Note: the PDK is modified. The flow below ran on IHP SG13G2 with a modified .lib file, in which the cells' delays, pin capacitances and power were randomly rescaled. The results are therefore not those of the original IHP SG13G2. The other PDK files (.lef, .gds, wire RC) are unchanged.

$ cat config.mk
export PLATFORM = ihp-sg13g2
export DESIGN_NAME = branch_predict_unit_flat
export DESIGN_NICKNAME = d
export VERILOG_FILES = /design/src/rtl/miniRISC_pkg.sv /design/src/rtl/branch_predict_unit_if.sv /design/src/rtl/bp_counter_table.sv /design/src/rtl/branch_predict_unit.sv /design/src/flat_wrapper.sv
export SDC_FILE = /design/constraint.sdc
export NUM_CORES = 1
export LEC_CHECK = 0
export ABC_AREA = 1
export BUFFER_PORTS_ARGS = -buffer_cell sg13g2_buf_1
export CORE_ASPECT_RATIO = 1.75
export CORE_MARGIN = 20
export CORE_UTILIZATION = 38
export DETAILED_ROUTE_END_ITERATION = 16
export LIB_FILES = /design/modified/sg13g2_stdcell_typ_1p20V_25C.lib
export SLEW_MARGIN = 20
export SYNTH_ARGS = -nofsm -noshare
export SYNTH_HDL_FRONTEND = slang
export SYNTH_SLANG_ARGS = --single-unit
$ cat constraint.sdc
create_clock -name clk -period 4.88 [get_ports clk]
set_input_delay 0.488 -clock clk [delete_from_list [all_inputs] [get_ports clk]]
set_output_delay 0.488 -clock clk [all_outputs]
set_load 0.02 [all_outputs]
$ cat src/rtl/miniRISC_pkg.sv
// Shared miniRISC definitions: branch opcodes, ALU flag layout and the
// 2-bit saturating predictor counter encoding with its update rule.
package miniRISC_pkg;

  localparam int MR_OPC_W = 6;

  localparam logic [MR_OPC_W-1:0] OP_BLTZ = 6'b000111;
  localparam logic [MR_OPC_W-1:0] OP_BZ   = 6'b001000;
  localparam logic [MR_OPC_W-1:0] OP_BNZ  = 6'b001001;
  localparam logic [MR_OPC_W-1:0] OP_BR   = 6'b001010;
  localparam logic [MR_OPC_W-1:0] OP_B    = 6'b001011;
  localparam logic [MR_OPC_W-1:0] OP_BL   = 6'b001100;
  localparam logic [MR_OPC_W-1:0] OP_BCY  = 6'b001101;
  localparam logic [MR_OPC_W-1:0] OP_BNCY = 6'b001110;

  typedef struct packed {
    logic sign;
    logic zero;
    logic carry;
  } flags_t;

  typedef enum logic [1:0] {
    CTR_SNT = 2'b00,  // strongly not-taken
    CTR_WNT = 2'b01,  // weakly not-taken (reset value)
    CTR_WT  = 2'b10,  // weakly taken
    CTR_ST  = 2'b11   // strongly taken
  } ctr_t;

  // Saturating step: taken counts up to CTR_ST, not-taken down to CTR_SNT.
  function automatic ctr_t ctr_next(ctr_t c, logic taken);
    ctr_t n;
    n = c;
    if (taken) begin
      if (c != CTR_ST) n = ctr_t'(c + 2'd1);
    end else begin
      if (c != CTR_SNT) n = ctr_t'(c - 2'd1);
    end
    return n;
  endfunction

endpackage

$ cat src/rtl/branch_predict_unit_if.sv
// Fetch-lookup, flag-write and branch-resolve signals of the predictor.
// master drives requests (core side), slave is the predictor.
interface branch_predict_unit_if #(
  parameter int ADDR_W = 32,
  parameter int OPC_W  = 6
);
  logic              fetch_valid;
  logic [ADDR_W-1:0] fetch_pc;
  logic              pred_taken;

  logic              flag_we;
  logic              sign_in;
  logic              zero_in;
  logic              carry_in;

  logic              res_valid;
  logic [OPC_W-1:0]  res_opcode;
  logic [ADDR_W-1:0] res_pc;
  logic [ADDR_W-1:0] res_target;
  logic              res_pred;

  logic              branch_valid;
  logic              mispredict;
  logic              flush;
  logic [ADDR_W-1:0] redirect_pc;
  logic              link_we;
  logic [ADDR_W-1:0] link_addr;

  modport master (
    output fetch_valid, fetch_pc, flag_we, sign_in, zero_in, carry_in,
           res_valid, res_opcode, res_pc, res_target, res_pred,
    input  pred_taken, branch_valid, mispredict, flush, redirect_pc,
           link_we, link_addr
  );

  modport slave (
    input  fetch_valid, fetch_pc, flag_we, sign_in, zero_in, carry_in,
           res_valid, res_opcode, res_pc, res_target, res_pred,
    output pred_taken, branch_valid, mispredict, flush, redirect_pc,
           link_we, link_addr
  );
endinterface

$ cat src/rtl/bp_counter_table.sv
// Table of 2-bit saturating counters. The read port is combinational off
// the stored state, so a lookup in the same cycle as an update to the
// same entry sees the pre-update value.
module bp_counter_table
  import miniRISC_pkg::*;
#(
  parameter int IDX_W = 4
) (
  input  logic             clk,
  input  logic             rst_n,
  input  logic [IDX_W-1:0] rd_idx_i,
  output ctr_t             rd_ctr_o,
  input  logic             upd_en_i,
  input  logic [IDX_W-1:0] upd_idx_i,
  input  logic             upd_taken_i
);

  localparam int ENTRIES = 1 << IDX_W;

  ctr_t ctr_q [ENTRIES];

  assign rd_ctr_o = ctr_q[rd_idx_i];

  // Counter storage: all entries weakly not-taken on reset, RMW on update.
  always_ff @(posedge clk or negedge rst_n) begin
    if (!rst_n) begin
      for (int i = 0; i < ENTRIES; i++) ctr_q[i] <= CTR_WNT;
    end else if (upd_en_i) begin
      ctr_q[upd_idx_i] <= ctr_next(ctr_q[upd_idx_i], upd_taken_i);
    end
  end

endmodule

$ cat src/rtl/branch_predict_unit.sv
// Branch predictor / resolver: flag register, branch condition evaluation,
// registered resolve results and a bimodal counter table for fetch lookup.
module branch_predict_unit
  import miniRISC_pkg::*;
#(
  parameter int ADDR_W = 32,
  parameter int IDX_W  = 4,
  parameter int OPC_W  = 6
) (
  input logic                  clk,
  input logic                  rst_n,
  branch_predict_unit_if.slave bus
);

  flags_t            flags_q;
  logic              pred_taken_q;
  logic              branch_valid_q, branch_valid_d;
  logic              mispredict_q, mispredict_d;
  logic [ADDR_W-1:0] redirect_pc_q, redirect_pc_d;
  logic              link_we_q, link_we_d;
  logic [ADDR_W-1:0] link_addr_q, link_addr_d;

  logic              is_cond, is_uncond, is_bl, cond_taken, taken, hit;
  logic [ADDR_W-1:0] pc_plus4;
  ctr_t              rd_ctr;

  // Only PC[IDX_W+1:2] selects a table entry; the rest is ignored.
  logic unused_fetch_pc;
  assign unused_fetch_pc = ^{bus.fetch_pc[ADDR_W-1:IDX_W+2], bus.fetch_pc[1:0]};

  // Opcode decode and condition evaluation against the stored (old) flags.
  always_comb begin
    is_cond    = 1'b0;
    is_uncond  = 1'b0;
    is_bl      = 1'b0;
    cond_taken = 1'b0;
    case (bus.res_opcode)
      OPC_W'(OP_BCY):  begin is_cond = 1'b1; cond_taken = flags_q.carry;  end
      OPC_W'(OP_BNCY): begin is_cond = 1'b1; cond_taken = !flags_q.carry; end
      OPC_W'(OP_BLTZ): begin is_cond = 1'b1; cond_taken = flags_q.sign;   end
      OPC_W'(OP_BZ):   begin is_cond = 1'b1; cond_taken = flags_q.zero;   end
      OPC_W'(OP_BNZ):  begin is_cond = 1'b1; cond_taken = !flags_q.zero;  end
      OPC_W'(OP_BR),
      OPC_W'(OP_B):    is_uncond = 1'b1;
      OPC_W'(OP_BL):   begin is_uncond = 1'b1; is_bl = 1'b1; end
      default: ;
    endcase
  end

  assign taken    = is_uncond | cond_taken;
  assign hit      = bus.res_valid & (is_cond | is_uncond);
  assign pc_plus4 = bus.res_pc + ADDR_W'(4);

  // Next values for the resolve outputs; anything not firing reads as zero.
  always_comb begin
    branch_valid_d = hit & taken;
    mispredict_d   = hit & (taken != bus.res_pred);
    redirect_pc_d  = '0;
    if (mispredict_d) redirect_pc_d = taken ? bus.res_target : pc_plus4;
    link_we_d      = bus.res_valid & is_bl;
    link_addr_d    = link_we_d ? pc_plus4 : '0;
  end

  // Flag register and registered resolve outputs.
  always_ff @(posedge clk or negedge rst_n) begin
    if (!rst_n) begin
      flags_q        <= '0;
      branch_valid_q <= 1'b0;
      mispredict_q   <= 1'b0;
      redirect_pc_q  <= '0;
      link_we_q      <= 1'b0;
      link_addr_q    <= '0;
    end else begin
      if (bus.flag_we) flags_q <= '{sign: bus.sign_in, zero: bus.zero_in, carry: bus.carry_in};
      branch_valid_q <= branch_valid_d;
      mispredict_q   <= mispredict_d;
      redirect_pc_q  <= redirect_pc_d;
      link_we_q      <= link_we_d;
      link_addr_q    <= link_addr_d;
    end
  end

  // Fetch prediction: counter MSB captured on a lookup, held otherwise.
  always_ff @(posedge clk or negedge rst_n) begin
    if (!rst_n)               pred_taken_q <= 1'b0;
    else if (bus.fetch_valid) pred_taken_q <= (rd_ctr == CTR_WT) || (rd_ctr == CTR_ST);
  end

  bp_counter_table #(.IDX_W(IDX_W)) u_table (
    .clk        (clk),
    .rst_n      (rst_n),
    .rd_idx_i   (bus.fetch_pc[IDX_W+1:2]),
    .rd_ctr_o   (rd_ctr),
    .upd_en_i   (bus.res_valid & is_cond),
    .upd_idx_i  (bus.res_pc[IDX_W+1:2]),
    .upd_taken_i(cond_taken)
  );

  assign bus.pred_taken   = pred_taken_q;
  assign bus.branch_valid = branch_valid_q;
  assign bus.mispredict   = mispredict_q;
  assign bus.flush        = mispredict_q;
  assign bus.redirect_pc  = redirect_pc_q;
  assign bus.link_we      = link_we_q;
  assign bus.link_addr    = link_addr_q;

endmodule

$ cat src/flat_wrapper.sv
// flat-port wrapper written by rule: the top's interface ports become plain ports
module branch_predict_unit_flat import miniRISC_pkg::*;
#(
  parameter int ADDR_W = 32,
  parameter int IDX_W  = 4,
  parameter int OPC_W  = 6
)
  (clk, rst_n, bus_fetch_valid, bus_fetch_pc, bus_flag_we, bus_sign_in, bus_zero_in, bus_carry_in, bus_res_valid, bus_res_opcode, bus_res_pc, bus_res_target, bus_res_pred, bus_pred_taken, bus_branch_valid, bus_mispredict, bus_flush, bus_redirect_pc, bus_link_we, bus_link_addr);
  branch_predict_unit_if #(.ADDR_W(ADDR_W), .OPC_W(OPC_W)) bus_i ();
  input logic clk;
  input logic rst_n;
  input wire logic [$bits(bus_i.fetch_valid)-1:0] bus_fetch_valid;
  input wire logic [$bits(bus_i.fetch_pc)-1:0] bus_fetch_pc;
  input wire logic [$bits(bus_i.flag_we)-1:0] bus_flag_we;
  input wire logic [$bits(bus_i.sign_in)-1:0] bus_sign_in;
  input wire logic [$bits(bus_i.zero_in)-1:0] bus_zero_in;
  input wire logic [$bits(bus_i.carry_in)-1:0] bus_carry_in;
  input wire logic [$bits(bus_i.res_valid)-1:0] bus_res_valid;
  input wire logic [$bits(bus_i.res_opcode)-1:0] bus_res_opcode;
  input wire logic [$bits(bus_i.res_pc)-1:0] bus_res_pc;
  input wire logic [$bits(bus_i.res_target)-1:0] bus_res_target;
  input wire logic [$bits(bus_i.res_pred)-1:0] bus_res_pred;
  output wire logic [$bits(bus_i.pred_taken)-1:0] bus_pred_taken;
  output wire logic [$bits(bus_i.branch_valid)-1:0] bus_branch_valid;
  output wire logic [$bits(bus_i.mispredict)-1:0] bus_mispredict;
  output wire logic [$bits(bus_i.flush)-1:0] bus_flush;
  output wire logic [$bits(bus_i.redirect_pc)-1:0] bus_redirect_pc;
  output wire logic [$bits(bus_i.link_we)-1:0] bus_link_we;
  output wire logic [$bits(bus_i.link_addr)-1:0] bus_link_addr;
  assign bus_i.fetch_valid = bus_fetch_valid;
  assign bus_i.fetch_pc = bus_fetch_pc;
  assign bus_i.flag_we = bus_flag_we;
  assign bus_i.sign_in = bus_sign_in;
  assign bus_i.zero_in = bus_zero_in;
  assign bus_i.carry_in = bus_carry_in;
  assign bus_i.res_valid = bus_res_valid;
  assign bus_i.res_opcode = bus_res_opcode;
  assign bus_i.res_pc = bus_res_pc;
  assign bus_i.res_target = bus_res_target;
  assign bus_i.res_pred = bus_res_pred;
  assign bus_pred_taken = bus_i.pred_taken;
  assign bus_branch_valid = bus_i.branch_valid;
  assign bus_mispredict = bus_i.mispredict;
  assign bus_flush = bus_i.flush;
  assign bus_redirect_pc = bus_i.redirect_pc;
  assign bus_link_we = bus_i.link_we;
  assign bus_link_addr = bus_i.link_addr;
  branch_predict_unit #(.ADDR_W(ADDR_W), .IDX_W(IDX_W), .OPC_W(OPC_W)) u_core (.clk(clk), .rst_n(rst_n), .bus(bus_i));
endmodule
$ cat ihp-sg13g2_excerpts/config.mk
# Excerpt of ihp-sg13g2/config.mk
# The design's config.mk overrides what is set with ?=.
export DONT_USE_CELLS += \
sg13g2_lgcp_1 \
sg13g2_sighold \
sg13g2_slgcp_1 \
sg13g2_dfrbp_2
export CORE_MARGIN ?= 17.5
export PLACE_DENSITY ?= 0.65
export MIN_ROUTING_LAYER    ?= Metal2
export MAX_ROUTING_LAYER    ?= Metal5
$ cat ihp-sg13g2_excerpts/tech.lef
# Excerpt of ihp-sg13g2/lef/sg13g2_tech.lef
LAYER Metal1
  TYPE ROUTING ;
  DIRECTION HORIZONTAL ;
  PITCH 0.42 ;
  WIDTH 0.16 ;
END Metal1
LAYER Metal2
  TYPE ROUTING ;
  DIRECTION VERTICAL ;
  PITCH 0.48 ;
  WIDTH 0.20 ;
END Metal2
LAYER Metal3
  TYPE ROUTING ;
  DIRECTION HORIZONTAL ;
  PITCH 0.42 ;
  WIDTH 0.20 ;
END Metal3
LAYER Metal4
  TYPE ROUTING ;
  DIRECTION VERTICAL ;
  PITCH 0.48 ;
  WIDTH 0.20 ;
END Metal4
LAYER Metal5
  TYPE ROUTING ;
  DIRECTION HORIZONTAL ;
  PITCH 0.42 ;
  WIDTH 0.20 ;
END Metal5
# Excerpt of ihp-sg13g2/lef/sg13g2_stdcell.lef
SITE CoreSite
  CLASS CORE ;
  SIZE 0.48 BY 3.78 ;
END CoreSite
$ cat ihp-sg13g2_excerpts/setRC.tcl
# Excerpt of ihp-sg13g2/setRC.tcl
# kohm/um and pF/um, for estimates until the routed wires are extracted.
set_layer_rc -layer Metal2 -resistance 2.53519E-03 -capacitance 1.69121E-04
set_layer_rc -layer Metal3 -resistance 1.54329E-03 -capacitance 1.82832E-04
set_layer_rc -layer Metal4 -resistance 6.31424E-04 -capacitance 1.66454E-04
set_layer_rc -layer Metal5 -resistance 6.84051E-04 -capacitance 8.57431E-05
set_wire_rc -signal -resistance 2.07259E-03 -capacitance 1.73072E-04
set_wire_rc -clock -resistance 2.48603E-03 -capacitance 1.44812E-04
$ cat ihp-sg13g2_excerpts/modified/cells.lib
/* modified .lib (not the original values) */
/* Excerpt of the modified library that the flow read. Cells: for some kinds of gate, the type with
   the most total area after synthesis of the first run. Some cells of the worst setup path after
   synthesis of the first run are included. Delay tables are given for some arcs of that path, cut
   to the rows and columns near its slews and loads. Of an arc's conditions, only those that set its
   delay on the path are kept. The other tables are samples, cut to their first index points. Other
   cells, attributes and tables are omitted. */
/* /design/modified/sg13g2_stdcell_typ_1p20V_25C.lib (modified) */
library (sg13g2_stdcell_typ_1p20V_25C) {
  delay_model : table_lookup;
  capacitive_load_unit (1,pf);
  leakage_power_unit : "1pW";
  time_unit : "1ns";
  voltage_unit : "1V";
  nom_voltage : 1.2;
  power_lut_template (POWER_7x7ds1) {
    variable_1 : input_transition_time;
    variable_2 : total_output_net_capacitance;
  }
  lu_table_template (TIMING_DELAY_7x7ds1) {
    variable_1 : input_net_transition;
    variable_2 : total_output_net_capacitance;
  }
  power_lut_template (passive_POWER_7x1ds1) {
    variable_1 : input_transition_time;
  }
  cell (sg13g2_a21oi_1) {
    area : 9.072;
    cell_leakage_power : 141.951;
    pin (Y) {
      direction : "output";
      function : "!((A1*A2)+B1)";
      timing () {
        related_pin : "A1";
        timing_sense : negative_unate;
        timing_type : combinational;
        cell_rise (TIMING_DELAY_7x7ds1) {
          index_1 ("0.0186, 0.0966");
          index_2 ("0.001, 0.0234, 0.039");
          values ( \
            "0.0361209, 0.137601, 0.206927", \
            "0.0559388, 0.162595, 0.232247" \
          );
        }
      }
      internal_power () {
        related_pin : "B1";
        rise_power (POWER_7x7ds1) {
          index_1 ("0.0186, 0.0966, 0.174");
          index_2 ("0.001, 0.0234, 0.039");
          values ( \
            "0.00286621, 0.00343808, 0.00338533", \
            "0.00279024, 0.00312001, 0.0031814", \
            "0.00298706, 0.00302218, 0.00309823" \
          );
        }
      }
    }
    pin (A1) {
      direction : "input";
      capacitance : 0.00229058;
    }
    pin (A2) {
      direction : "input";
      capacitance : 0.00231761;
    }
    pin (B1) {
      direction : "input";
      capacitance : 0.0021875;
    }
  }
  cell (sg13g2_and2_1) {
    area : 9.072;
    cell_leakage_power : 140.362;
    pin (X) {
      direction : "output";
      function : "(A*B)";
      timing () {
        related_pin : "A";
        timing_sense : positive_unate;
        timing_type : combinational;
        cell_rise (TIMING_DELAY_7x7ds1) {
          index_1 ("0.0186, 0.0966, 0.174");
          index_2 ("0.001, 0.0234");
          values ( \
            "0.0450823, 0.0918558", \
            "0.0669713, 0.114407", \
            "0.0813355, 0.129333" \
          );
        }
      }
    }
    pin (A) {
      direction : "input";
      capacitance : 0.00239001;
    }
    pin (B) {
      direction : "input";
      capacitance : 0.00238395;
    }
  }
  cell (sg13g2_buf_1) {
    area : 7.2576;
    cell_leakage_power : 138.999;
    pin (X) {
      direction : "output";
      function : "A";
    }
    pin (A) {
      direction : "input";
      capacitance : 0.00181071;
    }
  }
  cell (sg13g2_buf_4) {
    area : 14.5152;
    pin (X) {
      direction : "output";
      function : "A";
      timing () {
        related_pin : "A";
        timing_sense : positive_unate;
        timing_type : combinational;
        cell_rise (TIMING_DELAY_7x7ds1) {
          index_1 ("0.0186, 0.0966, 0.174");
          index_2 ("0.001, 0.0936");
          values ( \
            "0.0751145, 0.15526", \
            "0.119316, 0.200715", \
            "0.150593, 0.234614" \
          );
        }
      }
    }
    pin (A) {
      direction : "input";
      capacitance : 0.00296172;
    }
  }
  cell (sg13g2_dfrbpq_1) {
    area : 48.9888;
    cell_leakage_power : 428.833;
    pin (Q) {
      direction : "output";
      function : "IQ";
      timing () {
        related_pin : "CLK";
        timing_sense : non_unate;
        timing_type : rising_edge;
        cell_rise (TIMING_DELAY_7x7ds1) {
          index_1 ("0.0186, 0.0966, 0.174");
          index_2 ("0.001, 0.0234");
          values ( \
            "0.192264, 0.272514", \
            "0.238476, 0.319433", \
            "0.270049, 0.350857" \
          );
        }
      }
    }
    pin (CLK) {
      direction : "input";
      capacitance : 0.00207726;
      internal_power () {
        rise_power (passive_POWER_7x1ds1) {
          index_1 ("0.0186, 0.0966");
          values ( \
            "0.0131457, 0.012686" \
          );
        }
      }
    }
    pin (D) {
      direction : "input";
      capacitance : 0.00106471;
    }
    pin (RESET_B) {
      direction : "input";
      capacitance : 0.00381499;
    }
    ff (IQ,IQN) {
      clear : "RESET_B'";
      clocked_on : "CLK";
      next_state : "D";
    }
  }
  cell (sg13g2_inv_1) {
    area : 5.4432;
    cell_leakage_power : 63.0032;
    pin (Y) {
      direction : "output";
      function : "!(A)";
    }
    pin (A) {
      direction : "input";
      capacitance : 0.00243733;
    }
  }
  cell (sg13g2_inv_2) {
    area : 7.2576;
    pin (Y) {
      direction : "output";
      function : "!(A)";
      timing () {
        related_pin : "A";
        timing_sense : negative_unate;
        timing_type : combinational;
        cell_fall (TIMING_DELAY_7x7ds1) {
          index_1 ("0.0186, 0.0966");
          index_2 ("0.001, 0.0468");
          values ( \
            "0.0128041, 0.0530335", \
            "0.0253214, 0.0867643" \
          );
        }
      }
    }
    pin (A) {
      direction : "input";
      capacitance : 0.00482365;
    }
  }
  cell (sg13g2_mux2_1) {
    area : 18.144;
    cell_leakage_power : 298.07;
    pin (X) {
      direction : "output";
      function : "(!S*A0)+(S*A1)";
      timing () {
        related_pin : "A0";
        timing_sense : positive_unate;
        timing_type : combinational;
        cell_rise (TIMING_DELAY_7x7ds1) {
          index_1 ("0.0186, 0.0966, 0.174");
          index_2 ("0.001, 0.0234");
          values ( \
            "0.0777625, 0.147273", \
            "0.112718, 0.182556", \
            "0.136505, 0.207222" \
          );
        }
      }
    }
    pin (A0) {
      direction : "input";
      capacitance : 0.00258591;
    }
    pin (A1) {
      direction : "input";
      capacitance : 0.00268269;
    }
    pin (S) {
      direction : "input";
      capacitance : 0.00469679;
    }
  }
  cell (sg13g2_nand2_2) {
    area : 10.8864;
    cell_leakage_power : 163.807;
    pin (Y) {
      direction : "output";
      function : "!(A*B)";
      timing () {
        related_pin : "A";
        timing_sense : negative_unate;
        timing_type : combinational;
        cell_fall (TIMING_DELAY_7x7ds1) {
          index_1 ("0.0966, 0.174");
          index_2 ("0.001, 0.0468");
          values ( \
            "0.0481776, 0.168186", \
            "0.0598548, 0.203785" \
          );
        }
      }
    }
    pin (A) {
      direction : "input";
      capacitance : 0.00536796;
    }
    pin (B) {
      direction : "input";
      capacitance : 0.0054846;
    }
  }
  cell (sg13g2_nor2_1) {
    area : 7.2576;
    cell_leakage_power : 97.8497;
    pin (Y) {
      direction : "output";
      function : "!(A+B)";
      internal_power () {
        related_pin : "B";
        rise_power (POWER_7x7ds1) {
          index_1 ("0.0186, 0.0966, 0.174");
          index_2 ("0.001, 0.0234");
          values ( \
            "0.00188939, 0.00224278", \
            "0.00181883, 0.00202853", \
            "0.00194916, 0.00200982" \
          );
        }
      }
    }
    pin (A) {
      direction : "input";
      capacitance : 0.00255417;
    }
    pin (B) {
      direction : "input";
      capacitance : 0.00245201;
    }
  }
  cell (sg13g2_nor2_2) {
    area : 10.8864;
    pin (Y) {
      direction : "output";
      function : "!(A+B)";
      timing () {
        related_pin : "B";
        timing_sense : negative_unate;
        timing_type : combinational;
        cell_rise (TIMING_DELAY_7x7ds1) {
          index_1 ("0.0186, 0.0966");
          index_2 ("0.001, 0.0234");
          values ( \
            "0.019879, 0.063563", \
            "0.0330143, 0.0852749" \
          );
        }
      }
    }
    pin (A) {
      direction : "input";
      capacitance : 0.00487479;
    }
    pin (B) {
      direction : "input";
      capacitance : 0.00470763;
    }
  }
  cell (sg13g2_nor2b_1) {
    area : 9.072;
    pin (Y) {
      direction : "output";
      function : "!(A+!B_N)";
      timing () {
        related_pin : "B_N";
        timing_sense : positive_unate;
        timing_type : combinational;
        cell_rise (TIMING_DELAY_7x7ds1) {
          index_1 ("0.0186, 0.0966, 0.174");
          index_2 ("0.001, 0.0234, 0.039");
          values ( \
            "0.04601, 0.130047, 0.187516", \
            "0.0674746, 0.15167, 0.209316", \
            "0.081273, 0.165585, 0.223209" \
          );
        }
      }
    }
    pin (A) {
      direction : "input";
      capacitance : 0.00245572;
    }
    pin (B_N) {
      direction : "input";
      capacitance : 0.00190338;
    }
  }
  cell (sg13g2_or4_1) {
    area : 14.5152;
    cell_leakage_power : 132.797;
    pin (X) {
      direction : "output";
      function : "(A+B+C+D)";
      timing () {
        related_pin : "A";
        timing_sense : positive_unate;
        timing_type : combinational;
        cell_rise (TIMING_DELAY_7x7ds1) {
          index_1 ("0.0186, 0.0966");
          index_2 ("0.001, 0.0234");
          values ( \
            "0.0722785, 0.146794", \
            "0.118374, 0.192726" \
          );
        }
      }
    }
    pin (A) {
      direction : "input";
      capacitance : 0.00191501;
    }
    pin (B) {
      direction : "input";
      capacitance : 0.00184789;
    }
    pin (C) {
      direction : "input";
      capacitance : 0.00182365;
    }
    pin (D) {
      direction : "input";
      capacitance : 0.00176289;
    }
  }
  cell (sg13g2_xnor2_1) {
    area : 14.5152;
    cell_leakage_power : 214.244;
    pin (Y) {
      direction : "output";
      function : "!(A^B)";
      timing () {
        related_pin : "B";
        timing_sense : positive_unate;
        timing_type : combinational;
        when : "A";
        cell_rise (TIMING_DELAY_7x7ds1) {
          index_1 ("0.0186, 0.0966, 0.174");
          index_2 ("0.001, 0.0234");
          values ( \
            "0.0456082, 0.0903803", \
            "0.0672218, 0.113004", \
            "0.0815249, 0.127906" \
          );
        }
      }
    }
    pin (A) {
      direction : "input";
      capacitance : 0.00477852;
    }
    pin (B) {
      direction : "input";
      capacitance : 0.00432506;
    }
  }
}
Results with the modified .lib:
# Cells and area after synthesis of the first run, for the excerpt's cell types
synth_cells_by_type:
  columns: ["lib_cell", "n", "total_area_um2"]
  rows:
  - ["dfrbpq_1", 103, 5045.8]
  - ["nor2_1", 158, 1146.7]
  - ["a21oi_1", 71, 644.1]
  - ["inv_1", 88, 479.0]
  - ["nor2b_1", 26, 235.9]
  - ["xnor2_1", 15, 217.7]
  - ["buf_1", 17, 123.4]
  - ["nand2_2", 8, 87.1]
  - ["mux2_1", 4, 72.6]
  - ["or4_1", 2, 29.0]
  - ["nor2_2", 2, 21.8]
  - ["buf_4", 1, 14.5]
  - ["and2_1", 1, 9.1]
  - ["inv_2", 1, 7.3]
  - ["types not in the excerpt (12)", 89, 1011.8]
  - ["total", 586, 9145.7]

# Cell delays on the worst setup path before layout of the first run
# OpenSTA, ideal clock, no wires.
synth_launch:
  kind: "in2reg"
  input_arrival_ns: 0.4880
synth_path_arcs:
  columns: ["lib_cell", "arc", "edge_in_out", "in_slew_ns", "fanout", "load_pF", "arc_delay_ns", "t_out_ns"]
  rows:
  - ["buf_4", "A->X", "rise->rise", 0.0000, 6, 0.0200, 0.0810, 0.5690]
  - ["nand2_2", "B->Y", "rise->fall", 0.0387, 7, 0.0189, 0.0791, 0.6481]
  - ["nor3_2", "C->Y", "fall->rise", 0.0675, 2, 0.0092, 0.0633, 0.7114]
  - ["inv_2", "A->Y", "rise->fall", 0.0642, 2, 0.0069, 0.0269, 0.7383]
  - ["nor4_2", "D->Y", "fall->rise", 0.0182, 3, 0.0123, 0.0835, 0.8218]
  - ["nand2_2", "A->Y", "rise->fall", 0.1045, 3, 0.0112, 0.0766, 0.8984]
  - ["nor4_2", "D->Y", "fall->rise", 0.0588, 3, 0.0123, 0.0918, 0.9902]
  - ["nand2_2", "A->Y", "rise->fall", 0.1063, 3, 0.0112, 0.0770, 1.0672]
  - ["nor4_2", "D->Y", "fall->rise", 0.0591, 3, 0.0123, 0.0919, 1.1591]
  - ["nand2_2", "A->Y", "rise->fall", 0.1063, 3, 0.0112, 0.0770, 1.2361]
  - ["nor4_2", "D->Y", "fall->rise", 0.0591, 3, 0.0123, 0.0919, 1.3280]
  - ["nand2_2", "A->Y", "rise->fall", 0.1063, 3, 0.0112, 0.0770, 1.4050]
  - ["nor4_2", "D->Y", "fall->rise", 0.0591, 3, 0.0105, 0.0848, 1.4898]
  - ["nand2_2", "A->Y", "rise->fall", 0.0969, 5, 0.0162, 0.0880, 1.5778]
  - ["nor2_2", "B->Y", "fall->rise", 0.0706, 3, 0.0094, 0.0472, 1.6249]
  - ["xnor2_1", "B->Y", "rise->rise", 0.0415, 2, 0.0044, 0.0589, 1.6838]
  - ["nor2b_1", "B_N->Y", "rise->rise", 0.0470, 1, 0.0011, 0.0540, 1.7379]
synth_capture:
  arrival_time_ns: 1.7379
  required_ns: 4.7349
  slack_ns: 2.9970

Results with the modified .lib:
==> impl_metrics.yaml, run 1 <==
outcome:
  status: "complete, but fails checks"
  violations: "max-fanout violations"
drt:
  wl_metal4_um: 802
  metal2_length_um: 10600
  drtIter0Drc: 254
  ant_nets: 0
  routedWlPerCell_um: 26.8
  first_pass_iters: 5
  routed_via_density: 5.77
  routed_wl_um: 21100
  vias: 4543
  wl_metal3_um: 9650
  drc: 0
timing:
  clock.fmax_mhz: 486
  period_share_pct: 42.2
  final.min_clock_period_ns: 2.06
  worst_pin_slew_ns: 0.231
  drv_fanout: 1
  timing.final.ws_setup_ns: 2.82
  finalSetupViolations: 0
  finalHoldViolCount: 0
  slew_headroom_pct: 90.8
  fin_worst_skew_ns: 0.00925
  rsz0062_at_grt: "false"
  finalSetupTns_ns: 0
  finalMaxSlewViolations: 0
power_and_ir_drop:
  internal-power_w: 0.00200
  p_seq_share_pct: 62.3
  switchingPower_w: 0.000295
  irDropWorstVdd_mv: 2.28
  power_w: 0.00230
  pwr-share-clk_pct: 32.0
  comb_power_share_pct: 5.7
  p_leak_nw: 824
  p_sw_share_pct: 12.9
  power.density_nw_per_um2: 205
final_layout:
  area_delta_synth_final_pct: 22.8
  seq_area_um2: 5050
  final_common_cell: "buf_1"
  fill_cells: 1390
  final_cells: 788
  layout-drive-gt1-share_pct: 6.35
  multi_input_area_um2: 3450
  nets: 892
  diodes: 0
  final_cell_mix: "195 x buf_1, 158 x nor2_1, 103 x dfrbpq_1, 88 x inv_1, 71 x a21oi_1"
critical_path:
  crit_top_cell: "nand2_2"
  r2r_start: "u_core.flags_q[0]$_DFFE_PN0P_"
  crit_chain: "buf_1 -> nand2_2 -> nor3_2 -> inv_2 -> nor4_2 -> nand2_2 -> nor4_2 -> nand2_2 -> nor4_2 -> nand2_2 -> nor4_2 -> nand2_2 -> nor4_2 -> nand2_2 -> nor2_2 -> nor2_1 -> nor2_1 -> nor2_1 -> nor3_1"
  reg2reg_to: "u_core.bus.redirect_pc[4]$_DFF_PN0_"
  rrSetupSlack_ns: 3.29
  required_ns: 5.01
  cp_slowest_cell: "nand2_2"
  crit_type: "input port to flip-flop"
  crit_family: "simple AND/OR/NAND/NOR gates"
  path_max_fanout: 8
  reg2regPathDepth: 12
  arrival_ns: 2.19
  worstSetupStartpointType: "input port"
  cpPeakStageDelay_ns: 0.16
  path_buf_inv: 2
  cp-end-kind: "flip-flop"
placed_design:
  gp_congestion: 0.515
  hpwl_um: 17700
  port_buffers: 151
  pre_cts_slack_ns: 2.51
  dp_cells: 762
grt:
  grt_first_pass_wirelength_um: 31700
  grt_max_degree: 17
  grt_pass1_vias: 4528
  grt_antenna_before_repair: 0
  grt-ovfl-total: 0
  grtUsageTotal_pct: 7.37
clock_network:
  hold_buffers: 0
  cts_num_sinks: 103
  post-cts-setup-buffers: 0
  clockBufferDepth: 2
  cts_buffers: 17
  clk_pin_slew_ns: 0.03
  htree_levels: 4
  cts_root_buffer: "buf_8"
  clock_latency_ns: 0.29
  cts_tree: "done"
  cts-resized-gates: 0
worst_hold_path:
  min_to: "u_core.u_table.ctr_q[0]$_DFFE_PN1P_"
  hold_depth: 2
  hold_class: "flip-flop to flip-flop"
  worstHoldStart: "u_core.u_table.ctr_q[0]$_DFFE_PN1P_"
floorplanning:
  num_rows: 53
  initial_utilization_pct: 39.1
  die-area_um2: 38600
  floorplan.io_pins: 180
  die_h_um: 245
  tapCellCount: 0
  core_um2: 23400
  die_w_um: 157
synth:
  yosysWarnings: 1
  syn_nets: 697
  synth_area_um2: 9150
  synth_top_area_cell: "dfrbpq_1"
  ys_top_cells_by_area: "dfrbpq_1 55%, nor2_1 13%, a21oi_1 7.0%, inv_1 5.2%, nor3_1 4.3%"
  netlist_instances: 586
  synthDistinctLibCells: 26
  synth_top_area_share_pct: 55.2
  yosysSeqAreaShare_pct: 55.2
  synth_flop_cell: "dfrbpq_1"
  syn_avg_cell_area_um2: 15.6
  ys_seq_elements: 103
job:
  cap_violations: 0
-- cells in the mapped netlist, types with 2 or more instances --
library cell and n:
a21o_1 2, a21oi_1 71, a22oi_1 17, buf_1 17, dfrbpq_1 103, inv_1 88, mux2_1 4, nand2_1 4
nand2_2 8, nor2_1 158, nor2_2 2, nor2b_1 26, nor3_1 43, nor3_2 2, nor4_1 6, nor4_2 9
or4_1 2, xnor2_1 15, xor2_1 2
-- registers in the layout, summed over array words and instances (netlist names) --
name	cells
u_core.bus.branch_valid	1
u_core.bus.flush	1
u_core.bus.link_addr	32
u_core.bus.link_we	1
u_core.bus.pred_taken	1
u_core.bus.redirect_pc	32
u_core.flags_q	3
u_core.u_table.ctr_q	32
-- per-stage QoR --
step,area (um^2),hold slack (ns),util [%]
finish,11200,0.311,48.1
CTS,11200,0.310,48.1
global placement,10400,0.298,44.5
detailed placement,10400,0.298,44.5
global route,11200,0.321,48.1
floorplan,9150,0.286,-
-- kinds of logic after synthesis --
group | Yosys count | synth area share, %
and+or+nand+nor | 263 | 24.8
buffers and inverters | 108 | 7.08
DFF | 103 | 55.2
AOI/OAI and AO/OA | 91 | 9.50
xor gates and xnor gates | 17 | 2.70
muxes | 4 | 0.794
-- area by class of cell --
class                   count  share of cell area, %
flip-flops and latches    103                   44.9
multi-input cells         375                   30.7
repair buffers            195                   12.6
clock buffers              26                   7.40
inverters                  89                   4.33
-- power by group through the flow --
stage | registers (W) | clock network [W] | logic, W
2_1_floorplan | 0.00144 | 0 | 0.0000714
4_1_cts | 0.00143 | 0.000743 | 0.000131
3_5_place_dp | 0.00144 | 0 | 0.000131
6_report | 0.00143 | 0.000735 | 0.000131
3_3_place_gp | 0.00144 | 0 | 0.000127
5_1_grt | 0.00143 | 0.000776 | 0.000148
-- per-layer routing --
layer | global-route usage, % | part of all wire, % | vias to the layer above
Metal5 | 0 | 0.099 | -
Metal4 | 0.138 | 3.8 | 4
Metal3 | 11.5 | 46 | 123
Metal2 | 18.5 | 50 | 2047
Metal1 | - | - | 2369
-- worst register-to-register path, stage by stage (launching register included) --
cell and delay (ns):
dfrbpq_1 0.23, mux2_1 0.17, nor2_1 0.07, inv_1 0.04, nor2_1 0.07, buf_1 0.20, inv_1 0.11, buf_1 0.15
buf_1 0.15, buf_1 0.16, nor2_1 0.05, a21oi_1 0.03, nor2_1 0.04
-- worst max path at each step --
stage	startpoint	to	slack [ns]	cells past startpoint
floorplan	bus_res_pc[5]	u_core.bus.link_addr[28]$_DFF_PN0_	3.00	17
global placement	bus_res_pc[2]	u_core.bus.redirect_pc[31]$_DFF_PN0_	2.53	18
detailed placement	bus_res_pc[2]	u_core.bus.redirect_pc[31]$_DFF_PN0_	2.51	18
CTS	bus_res_pc[2]	u_core.bus.redirect_pc[30]$_DFF_PN0_	2.80	19
global route	bus_res_pc[2]	u_core.bus.redirect_pc[31]$_DFF_PN0_	2.62	18
finish	bus_res_pc[2]	u_core.bus.redirect_pc[30]$_DFF_PN0_	2.82	19
Note: power is estimated with default switching activity, not from simulation.
==> inputs of run 2 (changes only) <==
--- a/config.mk
+++ b/config.mk
@@ -5,7 +5,7 @@
 export SDC_FILE = /design/constraint.sdc
 export NUM_CORES = 1
 export LEC_CHECK = 0
-export ABC_AREA = 1
+export ABC_AREA = 0
 export BUFFER_PORTS_ARGS = -buffer_cell sg13g2_buf_1
 export CORE_ASPECT_RATIO = 1.75
 export CORE_MARGIN = 20
==> constraint.sdc (replaced) <==
create_clock -name clk -period 1.7 [get_ports clk]
set_input_delay 0.17 -clock clk [delete_from_list [all_inputs] [get_ports clk]]
set_output_delay 0.17 -clock clk [all_outputs]
set_load 0.02 [all_outputs]
Results with the modified .lib:
==> run 2 against run 1 <==
The flow still finishes with violations (max-fanout violations); first-iteration DRC count fell by 6.3%; count of clock-buffer cells in the layout did not move; utilization fell by 1.1 points; flip-flop and latch count did not move; sequential power rose to 2.8 times the previous value; worst setup slack got worse by 2.6 ns; cell count fell by 1.8%; power rose to 2.8 times the previous value; synthesized cell count fell by 3.9%; critical path type is now flip-flop to flip-flop; largest power group unchanged.
==> impl_metrics.yaml, run 2 <==
critical_path:
  required_ns: 1.84
  crit_type: "flip-flop to flip-flop"
  arrival_ns: 1.63
  path_buf_inv: 3
  crit_top_cell: "buf_1"
  cp-end-kind: "flip-flop"
  path_max_fanout: 8
  worstSetupStartpointType: "flip-flop"
  crit_chain: "mux2_1 -> a221oi_1 -> o21ai_1 -> buf_1 -> buf_1 -> buf_1 -> nor2_1 -> a21oi_1 -> nor2b_1"
  cp_slowest_cell: "dfrbpq_1"
  cpPeakStageDelay_ns: 0.25
  crit_family: "buffers and inverters"
drt:
  vias: 4729
  routedWlPerCell_um: 31.1
  routed_via_density: 6.11
  drc: 0
  drtIter0Drc: 238
  first_pass_iters: 5
  routed_wl_um: 24000
  ant_nets: 0
clock_network:
  clockBufferDepth: 2
  cts-resized-gates: 0
  cts_tree: "done"
  clk_pin_slew_ns: 0.03
  clock_latency_ns: 0.28
  cts_num_sinks: 103
  post-cts-setup-buffers: 0
  cts_buffers: 17
  cts_root_buffer: "buf_8"
  htree_levels: 4
  hold_buffers: 0
timing:
  rsz0062_at_grt: "false"
  worst_pin_slew_ns: 0.252
  finalMaxSlewViolations: 0
  hold_slack_ns: 0.0312
  fin_worst_skew_ns: 0.00268
  clock.fmax_mhz: 669
  final.min_clock_period_ns: 1.49
  finalSetupTns_ns: 0
  finalHoldViolCount: 0
  drv_fanout: 1
  period_share_pct: 87.9
  finalSetupViolations: 0
  slew_headroom_pct: 90.0
floorplanning:
  floorplan.io_pins: 180
  tapCellCount: 0
  die_h_um: 252
  initial_utilization_pct: 38.9
  die-area_um2: 40600
  num_rows: 55
  die_w_um: 161
  core_um2: 25000
synth:
  netlist_instances: 563
  synth_area_um2: 9740
  synth_top_area_cell: "dfrbpq_1"
  yosysSeqAreaShare_pct: 51.8
  ys_top_cells_by_area: "dfrbpq_1 52%, nand2_1 6.8%, mux4_1 5.1%, nor2_1 5.1%, o21ai_1 4.5%"
  synthDistinctLibCells: 33
  syn_avg_cell_area_um2: 17.3
  yosysWarnings: 1
  ys_seq_elements: 103
  synth_top_area_share_pct: 51.8
  synth_flop_cell: "dfrbpq_1"
  syn_nets: 674
  ys_top_cells_by_count: "103 x dfrbpq_1, 91 x nand2_1, 68 x nor2_1"
  synth.most_common_cell: "dfrbpq_1"
final_layout:
  final_cells: 774
  multi_input_area_um2: 4140
  diodes: 0
  layout-drive-gt1-share_pct: 5.30
  seq_area_um2: 5050
  fill_cells: 1486
  area_delta_synth_final_pct: 20.6
  nets: 878
  final_cell_mix: "220 x buf_1, 103 x dfrbpq_1, 91 x nand2_1, 68 x nor2_1, 48 x o21ai_1"
  stdcell_area_um2: 11800
  final_common_cell: "buf_1"
placed_design:
  hpwl_um: 20100
  placed_area_um2: 10900
  dp_cells: 748
  port_buffers: 151
  gp_congestion: 0.582
outcome:
  status: "complete, but fails checks"
  violations: "max-fanout violations"
grt:
  grt_pass1_vias: 4660
  grt_first_pass_wirelength_um: 35300
  grtUsageTotal_pct: 8.08
  grt_antenna_before_repair: 0
  grt-ovfl-total: 0
  grt_max_degree: 17
worst_hold_path:
  hold_class: "input port to flip-flop"
power_and_ir_drop:
  irDropWorstVdd_mv: 14.0
  p_leak_nw: 896
  power.density_nw_per_um2: 556
  power_w: 0.00653
job:
  cap_violations: 0
[run 2: final cells by class]
| class | count | area share [%] |
|---|---|---|
| clock buffers | 26 | 7.07 |
| multi-input cells | 405 | 35.2 |
| flip-flops and latches | 103 | 42.9 |
| repair buffers | 228 | 14.2 |
| inverters | 12 | 0.556 |
[run 2: path summary, 6_finish.rpt]
check	startpoint	to	slack (ns)	depth (start not counted)
setup / recovery	u_core.flags_q[0]$_DFFE_PN0P_	u_core.bus.redirect_pc[28]$_DFF_PN0_	0.21	9
hold reg to reg	u_core.u_table.ctr_q[26]$_DFFE_PN1P_	u_core.u_table.ctr_q[26]$_DFFE_PN1P_	0.34	2
max in group asynchronous	rst_n	u_core.u_table.ctr_q[18]$_DFFE_PN1P_	0.91	3
min in group asynchronous	rst_n	u_core.u_table.ctr_q[29]$_DFFE_PN0P_	0.30	1
setup reg to reg	u_core.flags_q[0]$_DFFE_PN0P_	u_core.bus.redirect_pc[28]$_DFF_PN0_	0.21	9
hold / removal	bus_res_pc[1]	u_core.bus.link_addr[1]$_DFF_PN0_	0.03	2
[run 2: worst register-to-register path: cells and delay by family, from the launching register on]
family	cells	stage delay [ns]
AOI/OAI and AO/OA	3	0.25
DFF	1	0.25
muxes	1	0.16
and+or+nand+nor	2	0.09
buffers and inverters	3	0.60
[run 2: cells by family after synthesis]
family	after synthesis	synth area share, %
buffers and inverters	55	5.72
multiplexers	19	6.20
AND/OR/NAND/NOR	279	24.4
XOR/XNOR	32	4.77
flip-flops	103	51.8
AO/OA/AOI/OAI	75	7.09
[run 2: power breakdown]
part           internal, W  switching [W]  total, W
Clock              0.00152       0.000606   0.00212
Combinational     0.000192       0.000202  0.000394
Sequential         0.00399      0.0000201   0.00401
[run 2: metrics by stage]
step,setup slack [ns],util [%]
2_1_floorplan,0.423,-
3_3_place_gp,0.122,43.6
3_5_place_dp,0.0957,43.6
4_1_cts,0.178,46.9
5_1_grt,0.0199,46.9
6_report,0.205,46.9
[run 2: routing by layer]
| layer | up-vias | GRT usage, % | routed length, um |
|---|---|---|---|
| Metal5 | - | 0 | 3 |
| Metal4 | 2 | 0.749 | 1570 |
| Metal2 | 2144 | 21.3 | 12300 |
| Metal3 | 175 | 11.6 | 10200 |
| Metal1 | 2408 | - | - |
